`config.mk`:
```
export PLATFORM = ihp-sg13g2
export DESIGN_NAME = instr_prefetch_queue
export DESIGN_NICKNAME = d
export VERILOG_FILES = /design/src/rtl/cpu10_pkg.sv /design/src/rtl/iq_fifo.sv /design/src/rtl/instr_prefetch_queue.sv
export SDC_FILE = /design/constraint.sdc
export NUM_CORES = 1
export LEC_CHECK = 0
export ABC_CLOCK_PERIOD_IN_PS = 1200
export BUFFER_PORTS_ARGS = -buffer_cell sg13g2_buf_2
export CORE_AREA = 20 20 157 160
export DETAILED_ROUTE_END_ITERATION = 10
export DIE_AREA = 0 0 177 180
export HOLD_SLACK_MARGIN = 0.12
export PLACE_DENSITY = 0.77
export SYNTH_ARGS = -nofsm -noshare
export SYNTH_HDL_FRONTEND = slang
export SYNTH_SLANG_ARGS = --single-unit
```
`constraint.sdc`:
```
create_clock -name clk -period 1.2 [get_ports clk]
set_input_delay 0.12 -clock clk [delete_from_list [all_inputs] [get_ports clk]]
set_output_delay 0.12 -clock clk [all_outputs]
set_load 0.03 [all_outputs]
```
`src/rtl/cpu10_pkg.sv`:
```
// -----------------------------------------------------------------------------
// cpu10_pkg
//
// Shared widths and types for the 10-bit CPU. Fetch, decode and execute all
// agree on these, so the prefetch queue takes its parameter defaults from here.
//
// Contents:
//   ADDR_W     - PC / instruction ROM address width
//   INSTR_W    - instruction word width
//   RESET_PC   - first fetch address after reset
//   IQ_DEPTH   - default prefetch queue depth (power of two, >= 2)
//   iq_entry_t - one prefetch queue entry: {instr, pc}
// -----------------------------------------------------------------------------
package cpu10_pkg;

   localparam int                ADDR_W   = 10;
   localparam int                INSTR_W  = 10;
   localparam logic [ADDR_W-1:0] RESET_PC = 10'd0;
   localparam int                IQ_DEPTH = 4;

   // Instruction together with the PC it was fetched from. The instruction
   // occupies the upper bits so a flat {instr, pc} vector has the same layout.
   typedef struct packed {
      logic [INSTR_W-1:0] instr;
      logic [ADDR_W-1:0]  pc;
   } iq_entry_t;

endpackage

```
`src/rtl/iq_fifo.sv`:
```
// -----------------------------------------------------------------------------
// iq_fifo
//
// Synchronous FIFO used as the instruction queue of the prefetch stage.
// Storage is a small register array; the head entry is read combinationally
// so the consumer sees it in the same cycle it becomes valid.
//
// Ports:
//   clk        in   clock, all state updates on the rising edge
//   rst        in   synchronous active-high reset; clears pointers, count and
//                   the storage itself (so an invalid head reads as 0)
//   flush      in   drop every entry this cycle; wins over push and pop
//   push       in   write push_data at the tail
//   push_data  in   entry to write
//   pop        in   advance the head (ignored while empty)
//   head       out  entry at the head (meaningless while count == 0)
//   count      out  number of entries held, 0..DEPTH
//
// Parameters:
//   W      entry width
//   DEPTH  number of entries; must be a power of two and at least 2 so the
//          pointers can wrap naturally at their bit width
// -----------------------------------------------------------------------------
module iq_fifo #(
   parameter  int W     = 20,
   parameter  int DEPTH = 4,
   localparam int PTR_W = $clog2(DEPTH),
   localparam int CNT_W = PTR_W + 1
) (
   input  logic             clk,
   input  logic             rst,
   input  logic             flush,
   input  logic             push,
   input  logic [W-1:0]     push_data,
   input  logic             pop,
   output logic [W-1:0]     head,
   output logic [CNT_W-1:0] count
);

   logic [W-1:0]     mem [DEPTH];
   logic [PTR_W-1:0] rd_ptr;
   logic [PTR_W-1:0] wr_ptr;
   logic [CNT_W-1:0] cnt;
   logic             full;
   logic             empty;
   logic             do_pop;

   assign full   = (cnt == CNT_W'(DEPTH));
   assign empty  = (cnt == '0);
   assign do_pop = pop && !empty;

   assign head  = mem[rd_ptr];
   assign count = cnt;

   always_ff @(posedge clk) begin
      if (rst) begin
         rd_ptr <= '0;
         wr_ptr <= '0;
         cnt    <= '0;
         for (int i = 0; i < DEPTH; i++) begin
            mem[i] <= '0;
         end
      end else if (flush) begin
         // Storage is left as-is: stale words are unreachable once count is 0.
         rd_ptr <= '0;
         wr_ptr <= '0;
         cnt    <= '0;
      end else begin
         if (push) begin
            mem[wr_ptr] <= push_data;
            wr_ptr      <= wr_ptr + PTR_W'(1);
         end
         if (do_pop) begin
            rd_ptr <= rd_ptr + PTR_W'(1);
         end
         case ({push, do_pop})
            2'b10:   cnt <= cnt + CNT_W'(1);
            2'b01:   cnt <= cnt - CNT_W'(1);
            default: cnt <= cnt;
         endcase
      end
   end

   // The producer's credit scheme must never let a push land on a full queue.
   a_no_push_when_full: assert property (
      @(posedge clk) disable iff (rst) !(push && !flush && full)
   );

endmodule

```
`src/rtl/instr_prefetch_queue.sv`:
```
// -----------------------------------------------------------------------------
// instr_prefetch_queue
//
// Prefetch stage of the 10-bit CPU. Owns the fetch PC, issues reads to the
// synchronous instruction ROM (data returns one cycle after the request) and
// buffers returned {instr, pc} pairs in iq_fifo for decode/execute.
//
// Ports:
//   clk          in   clock
//   rst          in   synchronous active-high reset
//   halt         in   level; blocks new ROM requests only
//   redirect     in   one-cycle pulse from execute (taken branch / jump)
//   redirect_pc  in   target PC, valid with redirect
//   rom_req      out  ROM read enable this cycle
//   rom_addr     out  ROM read address
//   rom_data     in   ROM read data, one cycle after rom_req
//   instr_valid  out  queue head is valid
//   instr_out    out  instruction at the head
//   instr_pc     out  PC of instr_out
//   instr_ready  in   consumer takes the head this cycle
//   occupancy    out  entries currently queued
//
// Handshake: the head transfers on a cycle where instr_valid && instr_ready
// are both high at the rising edge, except in a redirect cycle, where the
// queue is flushed and the transfer does not happen (the consumer must
// discard it). instr_valid never depends on instr_ready.
//
// Credits: a request is only issued when the entries that will be left after
// this cycle's pop, plus the response still in flight, leave room for one
// more. That bounds queued + in-flight at DEPTH, so a returning response
// always finds a free slot and no response ever has to be dropped for space.
// -----------------------------------------------------------------------------
module instr_prefetch_queue #(
   parameter int                ADDR_W   = cpu10_pkg::ADDR_W,
   parameter int                INSTR_W  = cpu10_pkg::INSTR_W,
   parameter int                DEPTH    = cpu10_pkg::IQ_DEPTH,
   parameter logic [ADDR_W-1:0] RESET_PC = cpu10_pkg::RESET_PC
) (
   input  logic                     clk,
   input  logic                     rst,
   input  logic                     halt,
   input  logic                     redirect,
   input  logic [ADDR_W-1:0]        redirect_pc,
   output logic                     rom_req,
   output logic [ADDR_W-1:0]        rom_addr,
   input  logic [INSTR_W-1:0]       rom_data,
   output logic                     instr_valid,
   output logic [INSTR_W-1:0]       instr_out,
   output logic [ADDR_W-1:0]        instr_pc,
   input  logic                     instr_ready,
   output logic [$clog2(DEPTH):0]   occupancy
);

   localparam int CNT_W = $clog2(DEPTH) + 1;
   localparam int EW    = INSTR_W + ADDR_W;

   // Fetch-side state
   logic [ADDR_W-1:0] fpc;
   logic              inflight;
   logic [ADDR_W-1:0] inflight_pc;

   // Queue interface
   logic [CNT_W-1:0]  fifo_count;
   logic [EW-1:0]     fifo_head;
   logic              push;
   logic              pop;

   // Credit computation
   logic [CNT_W-1:0]  count_eff;
   logic              inflight_eff;
   logic [CNT_W:0]    credit_used;

   // ---------------------------------------------------------------------
   // Consumer side
   // ---------------------------------------------------------------------
   // Outputs are forced quiet while rst is high so the reset cycle itself
   // presents an empty, idle stage even before the first reset edge.
   assign instr_valid = !rst && (fifo_count != '0);
   assign instr_out   = fifo_head[EW-1:ADDR_W];
   assign instr_pc    = fifo_head[ADDR_W-1:0];
   assign occupancy   = rst ? '0 : fifo_count;

   // A redirect flushes the queue, so a same-cycle handshake is void.
   assign pop  = instr_valid && instr_ready && !redirect;

   // The in-flight response belongs to the old path when redirecting.
   assign push = inflight && !redirect;

   // ---------------------------------------------------------------------
   // Issue / credit logic
   // ---------------------------------------------------------------------
   always_comb begin
      count_eff    = '0;
      inflight_eff = 1'b0;
      if (!redirect) begin
         count_eff    = fifo_count - CNT_W'(pop);
         inflight_eff = inflight;
      end
   end

   assign credit_used = {1'b0, count_eff} + (CNT_W + 1)'(inflight_eff);

   assign rom_req  = !rst && !halt && (credit_used < (CNT_W + 1)'(DEPTH));
   assign rom_addr = redirect ? redirect_pc : fpc;

   // ---------------------------------------------------------------------
   // Fetch PC and in-flight tracking
   // ---------------------------------------------------------------------
   always_ff @(posedge clk) begin
      if (rst) begin
         fpc         <= RESET_PC;
         inflight    <= 1'b0;
         inflight_pc <= '0;
      end else begin
         inflight <= rom_req;
         if (rom_req) begin
            inflight_pc <= rom_addr;
            fpc         <= rom_addr + ADDR_W'(1);   // wraps at 2^ADDR_W
         end else if (redirect) begin
            // Halted redirect: remember the target so issue resumes there.
            fpc <= redirect_pc;
         end
      end
   end

   // ---------------------------------------------------------------------
   // Instruction queue
   // ---------------------------------------------------------------------
   iq_fifo #(
      .W     (EW),
      .DEPTH (DEPTH)
   ) u_iq_fifo (
      .clk       (clk),
      .rst       (rst),
      .flush     (redirect),
      .push      (push),
      .push_data ({rom_data, inflight_pc}),
      .pop       (pop),
      .head      (fifo_head),
      .count     (fifo_count)
   );

endmodule
```
Word level (Yosys, flattened, before mapping)
Memory sizes are Yosys's and may differ from the RTL's. A register that Yosys moved wholly into a read port is not among the register bits. Cells that the tools add are included.

Multiplexer cells: 17. Add/sub/neg operators: 7. Reduce and logical (&&, ||, !) cells: 16. Equal/unequal tests: 2. $lt $le $gt $ge: 1.

Operators by type and width (number): two-way mux 10 bit (2); two-way mux 20 bit (1); OR reduction 20 bit (1); adder 10 x 1 -> 10 bit (second input constant) (1); two-way mux 1 bit (8); logical AND 1 bit (7); two-way mux 2 bit (3); two-way mux 3 bit (2); one-hot mux 3 bit (2 select lines) (1); adder 2 x 1 -> 2 bit (second input constant) (2); adder 3 x 1 -> 4 bit (1); logical NOT 1 bit (4); < comparator 4 x 3 -> 1 bit (second input constant) (1); adder 3 x 1 -> 3 bit (second input constant) (1); logical NOT 3 bit (1); nonzero test 3 bit (1); subtractor 3 x 1 -> 3 bit (1); subtractor 3 x 1 -> 3 bit (second input constant) (1); == test 2 x 1 -> 1 bit (second input constant) (1); == test 2 bit (second input constant) (1); nonzero test 2 bit (1); OR reduction 2 bit (1).

Register bits: 28. Bits of input ports: 25. Output and inout bits: 35. Logic and storage cells: 50. RAM bits: 80. Memories: 1.

Memory list: u_iq_fifo.mem (words 4, bits a word 20, read ports 1, clocked after Yosys merged registers in 1, write ports 4, RTL line iq_fifo.sv:40) `logic [W-1:0] mem [DEPTH];`.

Depth between registers and ports, before layout
Gate-level depths: netlist (run 1).

Depth after elaboration: 10. Gate-level depth with buffers: 9. Gate-level depth less buffers: 7.

Modules after synthesis
From an unflattened synthesis (run 1), not the netlist that was laid out.

Cell total of the unflattened synthesis: 507. Area total of the unflattened synthesis: 10510.8 um^2.

By module, submodules not included: iq_fifo (times used 1, cells each 367, area an instance 8217.4 um^2); instr_prefetch_queue (times used 1, cells each 140, area an instance 2293.4 um^2).

Least setup slack after synthesis (run 1)
No wires, ideal clock.

Kind: input to register. Start point: input redirect. End point: register fpc[9]. Data required time: 1.078 ns. Path slack: -0.055 ns. Data arrival time: 1.133 ns. Stages: 7. Cells stage by stage: buf_16 > buf_16 > mux2_2 > nand4_1 > nor3_2 > and3_2 > mux2_1.

Elaborated cells on any way between the ends: 11.

RTL lines: start: declaration (RTL line instr_prefetch_queue.sv:42) `input logic redirect,`; two-way mux 10 bit; via rom_addr[3] (RTL line instr_prefetch_queue.sv:45) `output logic [ADDR_W-1:0] rom_addr,`; adder 10 x 1 -> 10 bit (RTL line instr_prefetch_queue.sv:118) `fpc <= rom_addr + ADDR_W'(1);`; two-way mux 10 bit (RTL line instr_prefetch_queue.sv:116) `if (rom_req) begin`; end signal: assignment (RTL line instr_prefetch_queue.sv:118); end signal: assignment (RTL line instr_prefetch_queue.sv:121) `fpc <= redirect_pc;`; end: declaration (RTL line instr_prefetch_queue.sv:58) `logic [ADDR_W-1:0] fpc;`.

The timed path passes the listed nets, and every way through them passes these cells. A chain may end at the register's enable or synchronous reset.

Worst setup path after layout (run 1)
Start point: register u_iq_fifo.cnt[0] (netlist: u_iq_fifo.count[0]). End point: register fpc[9].

Cells in the longest elaborated chain, start to end: 10.

RTL lines: start: declaration (RTL line iq_fifo.sv:43) `logic [CNT_W-1:0] cnt;`; start signal: assignment (RTL line iq_fifo.sv:77) `2'b10: cnt <= cnt + CNT_W'(1);`; start signal: assignment (RTL line iq_fifo.sv:78) `2'b01: cnt <= cnt - CNT_W'(1);`; start signal: assignment (RTL line iq_fifo.sv:79) `default: cnt <= cnt;`; nonzero test 3 bit (RTL line instr_prefetch_queue.sv:78) `assign instr_valid = !rst && (fifo_count != '0);`; logical AND 1 bit (RTL line instr_prefetch_queue.sv:78); logical AND 1 bit (2 in series) (RTL line instr_prefetch_queue.sv:84) `assign pop = instr_valid && instr_ready && !redirect;`; subtractor 3 x 1 -> 3 bit (*) (RTL line instr_prefetch_queue.sv:96) `count_eff = fifo_count - CNT_W'(pop);`; two-way mux 3 bit (*) (RTL line instr_prefetch_queue.sv:95) `if (!redirect) begin`; adder 3 x 1 -> 4 bit (*) (RTL line instr_prefetch_queue.sv:101) `assign credit_used = {1'b0, count_eff} + (CNT_W + 1)'(inflight_eff);`; < comparator 4 x 3 -> 1 bit (*) (RTL line instr_prefetch_queue.sv:103) `assign rom_req = !rst && !halt && (credit_used < (CNT_W + 1)'(DEPTH));`; logical AND 1 bit (*) (RTL line instr_prefetch_queue.sv:103); two-way mux 10 bit (*) (RTL line instr_prefetch_queue.sv:116).

Every way passes the cells marked *; elsewhere a longest branch is shown, timed or not.

==> metrics.md, run 1 <==
| Metric | Value |
|---|---|
| Worst path slowest cell | `dfrbpq_2` |
| Area share of xor/xnor cells in the synthesized design | `1.79%` |
| Fmax achieved | `803 MHz` |
| Drt wl/cell | `23.3 um` |
| Seq cells post-synth | `110` |
| CTS tree | `built` |
| Worst EP required | `1.43 ns` |
| Placer congestion estimate | `0.539` |
| Crit path time final | `1.24 ns` |
| Tcrit/Tclk final | `104%` |
| Site row count | `36` |
| Synth cell types | `32` |
| Clock root cell | `buf_4` |
| P&R area growth vs syn | `30.4%` |
| CP Data Arrival Time | `1.48 ns` |
| Sequential cell area | `5400 um^2` |
| I/O Buffers | `59` |
| Skew-Pair Late Insertion Delay | `0.35 ns` |
| Routed WL | `18,400 um` |
| Vias in the first global route | `4,577` |
| CP max stage delay | `0.19 ns` |
| DP Wirelength | `13,900 um` |
| Final Skew | `0.00435 ns` |
| Worst hold path stage count | `4` |
| Ports | `60` |
| Vias per Instance | `5.47` |
| Iter 0 DRT Violations | `232` |
| Max-fanout violation count | `1` |
| ANT nets after route | `0` |
| Tap Cells | `0` |
| Via count | `4,319` |
| Starting Density | `52.2%` |
| Critical path class | `reg -> reg` |
| Post-Syn Instances | `536` |
| CP Capture Type | `register` |
| Worst setup SP type | `register` |
| Rel. slew slack | `91.1%` |
| Seq/Total Area, Yosys | `55.5%` |
| Failing checks | `max-fanout violations, negative setup slack` |
| DIE WIDTH | `177 um` |
| Die footprint | `31,900 um^2` |
| Worst Path Max Fanout | `3` |
| Avg Inst Size Synth | `18.1 um^2` |
| Initial antenna violation count | `0` |
| Mux contribution to synthesized area | `9.75%` |
| Maximum clock insertion buffer count | `2` |
| Worst r2r src | `u_iq_fifo.count[0]` |
| CP Launch Point | `u_iq_fifo.count[0]` |
| Final hold vios | `0` |
| First-pass GRT wire length | `28,800 um` |
| Status | `finished, violations left` |
| Main combinational cell family by area after synthesis | `simple AND/OR/NAND/NOR gates` |
| Metal3 WL | `7620 um` |
| Worst Reg-to-Reg Cells | `7` |
| CTS H-tree lvls | `4` |
| Worst VDD drop | `11.0 mV` |
| CTS buffer count | `17` |
| Yosys warns | `1` |
| Simple-gate area share of the yosys netlist | `18.9%` |
| Slew Limit Fails | `0` |
| DR WL Metal4 | `468 um` |
| Setup TNS | `-0.0952 ns` |
| NumNets Final | `814` |
| Slew @ Worst Pin | `0.223 ns` |
| Highest metal used | `Metal4` |
| Worst Hold Launch | `redirect_pc[4]` |
| Largest net degree at the start of global routing | `17` |
| Share of cells above drive strength 1 | `19.0%` |
| Clk sinks | `110` |
| PD cells | `586 nW/um^2` |
| Synthesized area | `9720 um^2` |
| DRC viols | `0` |
| Grt total ovfl | `0` |
| Lkg Pwr | `463 nW` |
| Pre-CTS setup slack | `-0.0965 ns` |
| Fill count | `844` |
| Die Ht | `180 um` |
| Final setup fails | `5` |
| Complex-gate fraction of the synthesized area | `8.98%` |
| Worst setup margin | `-0.0448 ns` |
| CTS clk-pin slew, worst paths | `0.04 ns` |
| Worst min-delay path class | `in -> reg` |
| N_diodes | `0` |
| Crit-path cells | `nor2_2 > a21o_1 > buf_1 > nand4_1 > nor3_2 > and3_2 > mux2_1` |
| Unrepaired setup endpoints after global routing | `yes` |
| Core Box Area | `18,600 um^2` |
| All-Layer GR Usage | `7.78%` |
| Power Total | `7.42 mW` |
| Multi-input gate area | `3910 um^2` |
| Metal2 WL | `10,300 um` |
| Max-cap viol count | `0` |
| Number of iterations in the first detailed-routing pass | `4` |
[layout by cell type (no fill, tap or decap), drive strengths merged]
cell type / n
a21o: 3
a21oi: 8
a22oi: 10
and2: 2
and3: 2
buf: 166
dfrbpq: 110
dlygate4sd3: 17
inv: 16
mux2: 10
mux4: 20
nand2: 152
nand2b: 4
nand3: 4
nand3b: 1
nand4: 4
nor2: 42
nor2b: 4
nor3: 17
o21ai: 72
or2: 1
or3: 2
tiehi: 110
xnor2: 7
xor2: 5
[cell usage after synthesis, drive strengths merged]
master	instances	area share, %
nand2	152	11
nand3b	1	0.13
a21oi	8	0.75
a22oi	10	1.1
and3	2	0.26
xnor2	7	1.0
mux2	10	1.9
tiehi	1	0.075
nor3	17	1.8
nand2b	4	0.43
buf	41	4.2
mux4	20	7.8
or3	2	0.26
o21ai	72	6.7
dfrbpq	110	55
inv	14	0.78
nor2	42	3.2
nand3	4	0.37
nor2b	4	0.37
nand4	4	0.45
and2	2	0.19
xor2	5	0.75
a21o	3	0.39
or2	1	0.093
[power by group]
part           total (mW)  internal [mW]  switching, mW
registers            5.08           5.04         0.0363
logic               0.482          0.212          0.270
clock network        1.86           1.01          0.848
total                7.42           6.27           1.15
[final timing paths]
check                         end  slack (ns)
max                        fpc[9]       -0.04
max reg2reg                fpc[9]       -0.04
min reg2reg  u_iq_fifo.mem[3][11]        0.29
min                inflight_pc[4]        0.14
[final cells by class]
cell class	count	area share, %
clock buffer	17	3.09
sequential	110	42.6
multi-input combinational	370	30.9
timing repair buffer	166	16.4
clock inverter	2	0.0859
tie	110	6.30
inverter	14	0.644
[kinds of logic after synthesis]
group / after synthesis
other: 1
xor gates and xnor gates: 12
buffers and inverters: 55
AOI/OAI and AO/OA: 93
DFF: 110
and+or+nand+nor: 235
muxes: 30
[sequential cells by signal, indices dropped and copies added, names as in the netlist, named ones only]
name and cells:
u_iq_fifo.rd_ptr 2, u_iq_fifo.count 3, fpc 10, u_iq_fifo.wr_ptr 2, u_iq_fifo.mem 80, inflight_pc 10, inflight 1
[critical path, delay by kind of cell (launching register included)]
kind            cells  cell delay (ns)
simple gates        4             0.58
mux                 1             0.16
flops               1             0.19
compound gates      1             0.12
buf+inv             1             0.08
[through the flow]
step                hold WS, ns  instances  utilization [%]  area [um^2]
floorplan                 0.216        645                -        10500
global placement          0.272        742             62.3        11600
detailed placement        0.279        742             62.3        11600
CTS                       0.120        785             66.7        12400
global route              0.133        789             68.1        12700
finish                    0.141        789             68.1        12700
[routing by layer]
| metal | global-route usage (%) | vias up |
|---|---|---|
| Metal5 | 0 | - |
| Metal4 | 0 | 0 |
| Metal3 | 12.0 | 81 |
| Metal2 | 20.0 | 1934 |
| Metal1 | - | 2304 |
[timing repair]
item	in CTS	in global routing
hold buffers	17	0
setup buffers	9	6
endpoints found under the hold margin	52	0
pin swaps	4	9
endpoints found under the setup margin	24	49
gates resized for setup	19	39
Note: power is estimated with default switching activity, not from simulation.
==> inputs of run 2 (changes only) <==
CAP_MARGIN = 20   (was default)
CORE_AREA = 20 20 162 165   (was 20 20 157 160)
DIE_AREA = 0 0 182 185   (was 0 0 177 180)
SYNTH_HIERARCHICAL = 1   (was default)
==> run 2 against run 1 <==
Compared with the run above: the run still ends with max-fanout violations, negative setup slack unresolved; register-to-register slack got worse by 0.03 ns; critical path depth rose by 2; power rose by 16%; die area rose by 5.7%; routed wire length rose by 3.4%; clock power rose by 62%; core utilization fell by 0.87 points; fmax fell by 2.6%; first-iteration DRC count rose by 12%; via count fell by 1.3%; clock skew rose by 0.00060 ns; synthesized cell count fell by 5.4%.
==> metrics.md, run 2 <==
| Metric | Value |
|---|---|
| Routed WL | `19,000 um` |
| Final Skew | `0.00495 ns` |
| Synth top cells by count | `dfrbpq_1, mux2_1, nor2b_1, inv_1, nor2_1` |
| CP Data Arrival Time | `1.46 ns` |
| Final hold vios | `0` |
| Metal3 WL | `8230 um` |
| Number of iterations in the first detailed-routing pass | `4` |
| Crit path buffers/inverters | `4` |
| Failing checks | `max-fanout violations, negative setup slack` |
| Synthesized area | `10,500 um^2` |
| Seq cells post-synth | `110` |
| Worst setup SP type | `register` |
| Vias in the first global route | `4,573` |
| Max-fanout violation count | `1` |
| Post-Syn Instances | `507` |
| Share of cells above drive strength 1 | `18.8%` |
| Slew @ Worst Pin | `0.208 ns` |
| DRC viols | `0` |
| Slew Limit Fails | `0` |
| Die footprint | `33,700 um^2` |
| Fmax achieved | `782 MHz` |
| Complex-gate fraction of the synthesized area | `3.95%` |
| Power Total | `8.60 mW` |
| Fill count | `917` |
| Seq/Total Area, Yosys | `51.3%` |
| Clk sinks | `110` |
| Metal2 WL | `10,500 um` |
| Placer congestion estimate | `0.537` |
| CTS buffer count | `17` |
| Post-route cell area | `13,300 um^2` |
| All-Layer GR Usage | `7.83%` |
| Pre-CTS setup slack | `-0.0452 ns` |
| I/O Buffers | `59` |
| Main area contributors after synthesis | `dfrbpq_1, mux2_1, mux4_1` |
| PD cells | `646 nW/um^2` |
| DP Wirelength | `14,400 um` |
| CTS clk-pin slew, worst paths | `0.03 ns` |
| Tap Cells | `0` |
| Initial antenna violation count | `0` |
| Site row count | `37` |
| Fin util | `67.2%` |
| Worst setup margin | `-0.0782 ns` |
| Main combinational cell family by area after synthesis | `multiplexers` |
| Grt total ovfl | `0` |
| Yosys warns | `4` |
| Largest net degree at the start of global routing | `17` |
| Clock root cell | `buf_8` |
| Yosys top cell by area | `dfrbpq_1` |
| Via count | `4,261` |
| Status | `finished, violations left` |
| N_diodes | `0` |
| Worst VDD drop | `4.69 mV` |
| Unrepaired setup endpoints after global routing | `yes` |
| DR WL Metal4 | `329 um` |
| Crit-path cells | `nor2_2 > a21o_1 > nand4_1 > buf_8 > inv_8 > buf_2 > buf_16 > and3_1 > mux2_1` |
| Starting Density | `53.1%` |
| Avg Inst Size Synth | `20.7 um^2` |
| P&R area growth vs syn | `26.6%` |
| Crit path time final | `1.28 ns` |
| First-pass GRT wire length | `30,100 um` |
| NumNets Final | `765` |
| Rel. slew slack | `91.7%` |
| Lkg Pwr | `499 nW` |
| Worst EP required | `1.38 ns` |
| CTS H-tree lvls | `4` |
| Core Box Area | `19,800 um^2` |
| Iter 0 DRT Violations | `260` |
| Top-area cell type share of the netlist area | `51.3%` |
| Tcrit/Tclk final | `107%` |
| CTS tree | `built` |
| Mux contribution to synthesized area | `20.1%` |
| Crit path max-delay family | `simple AND/OR/NAND/NOR gates` |
| Skew-Pair Late Insertion Delay | `0.30 ns` |
| Most common cell after layout, fill and taps aside | `tiehi` |
| Simple-gate area share of the yosys netlist | `17.2%` |
| Top FF cell, synth | `dfrbpq_1` |
| Max reg flops | `80` |
| Worst hold margin | `0.154 ns` |
| Placed Instance Area | `11,900 um^2` |
| Register with the most flip-flops | `u_iq_fifo/mem` |
| Worst min-delay path class | `in -> reg` |
| Ports | `60` |
| ANT nets after route | `0` |
| Final setup fails | `10` |
| Worst Path Max Fanout | `6` |
| Critical path class | `reg -> reg` |
| Top-count cell post-synth | `dfrbpq_1` |
| Die Ht | `185 um` |
| Commonest cells after routing, fill and taps aside | `tiehi, dfrbpq_1, mux2_1` |
| Vias per Instance | `5.76` |
| Max-cap viol count | `0` |
| Worst path slowest cell | `dfrbpq_2` |
| Largest regs | `u_iq_fifo/mem x80, fpc x10, inflight_pc x10` |
| Synth cell types | `40` |
| Area share of xor/xnor cells in the synthesized design | `0.414%` |
| CP max stage delay | `0.19 ns` |
| FF-to-FF setup slack | `-0.08 ns` |
| DIE WIDTH | `182 um` |
| Maximum clock insertion buffer count | `2` |
| Drt wl/cell | `25.7 um` |
| CP Capture Type | `register` |
## run 2: changes by cell type in the layout (fill, tap and decap cells not counted), sizes merged, moves of 5 or more
| cell | change |
|---|---|
| a21oi | +5 |
| a22oi | -10 |
| and3 | +23 |
| buf | -15 |
| dlygate4sd3 | -6 |
| inv | +19 |
| mux2 | +64 |
| nand2 | -139 |
| nand4 | +18 |
| nor2 | -9 |
| nor2b | +47 |
| o21ai | -50 |
| xnor2 | -6 |
## run 2: path summary, 6_finish.rpt
| path | from | end | cells after the start |
|---|---|---|---|
| worst max-delay path | u_iq_fifo/count[1] | fpc[4] | 9 |
| worst min-delay path | redirect_pc[8] | fpc[8] | 4 |
| worst min register to register | u_iq_fifo/mem[1][1] | u_iq_fifo/mem[1][1] | 2 |
| worst max register to register | u_iq_fifo/count[1] | fpc[4] | 9 |
## run 2: worst register-to-register path, stage by stage (launching register included)
cell and delay [ns]:
dfrbpq_2 0.19, nor2_2 0.10, a21o_1 0.13, nand4_1 0.14
buf_8 0.13, inv_8 0.03, buf_2 0.09, buf_16 0.08
and3_1 0.12, mux2_1 0.16
## run 2: power by group
group	internal (mW)	total [mW]	switching, mW
clock network	2.00	3.02	1.02
logic	0.221	0.507	0.285
registers	5.04	5.07	0.0326
## run 2: final cells by class
cell class	instances	area, um^2	area share [%]
Clock buffer	17	749	5.63
Multi-Input combinational cell	323	4450	33.4
Timing Repair Buffer	145	1720	12.9
Clock inverter	2	10.9	0.0818
Inverter	33	192	1.44
Tie cell	110	798	6.00
Sequential cell	110	5400	40.6
## run 2: timing repair
action / CTS / global route
resized for setup: 22 / 35
endpoints found under the hold margin: 37 / 0
setup endpoints to repair: 21 / 70
hold buffers: 11 / 0
setup buffers: 4 / 5
pin swaps: 3 / 6
gates cloned: 0 / 0
## run 2: stage by stage
| stage | std cells | TNS [ns] |
|---|---|---|
| floorplan | 615 | 0 |
| global placement | 701 | 0 |
| detailed placement | 701 | -0.172 |
| CTS | 735 | -0.121 |
| global route | 740 | -1.25 |
| finish | 740 | -0.298 |
## run 2: logic make-up after synthesis
group / count (synthesis)
simple gates: 184
flops: 110
mux: 94
buf+inv: 72
compound gates: 42
xor+xnor: 3
other cells: 2
## run 2: metal layers
metal	global-route usage [%]	share of wire [%]
Metal5	0	0
Metal4	0	1.7
Metal3	12.3	43
Metal2	20.0	55
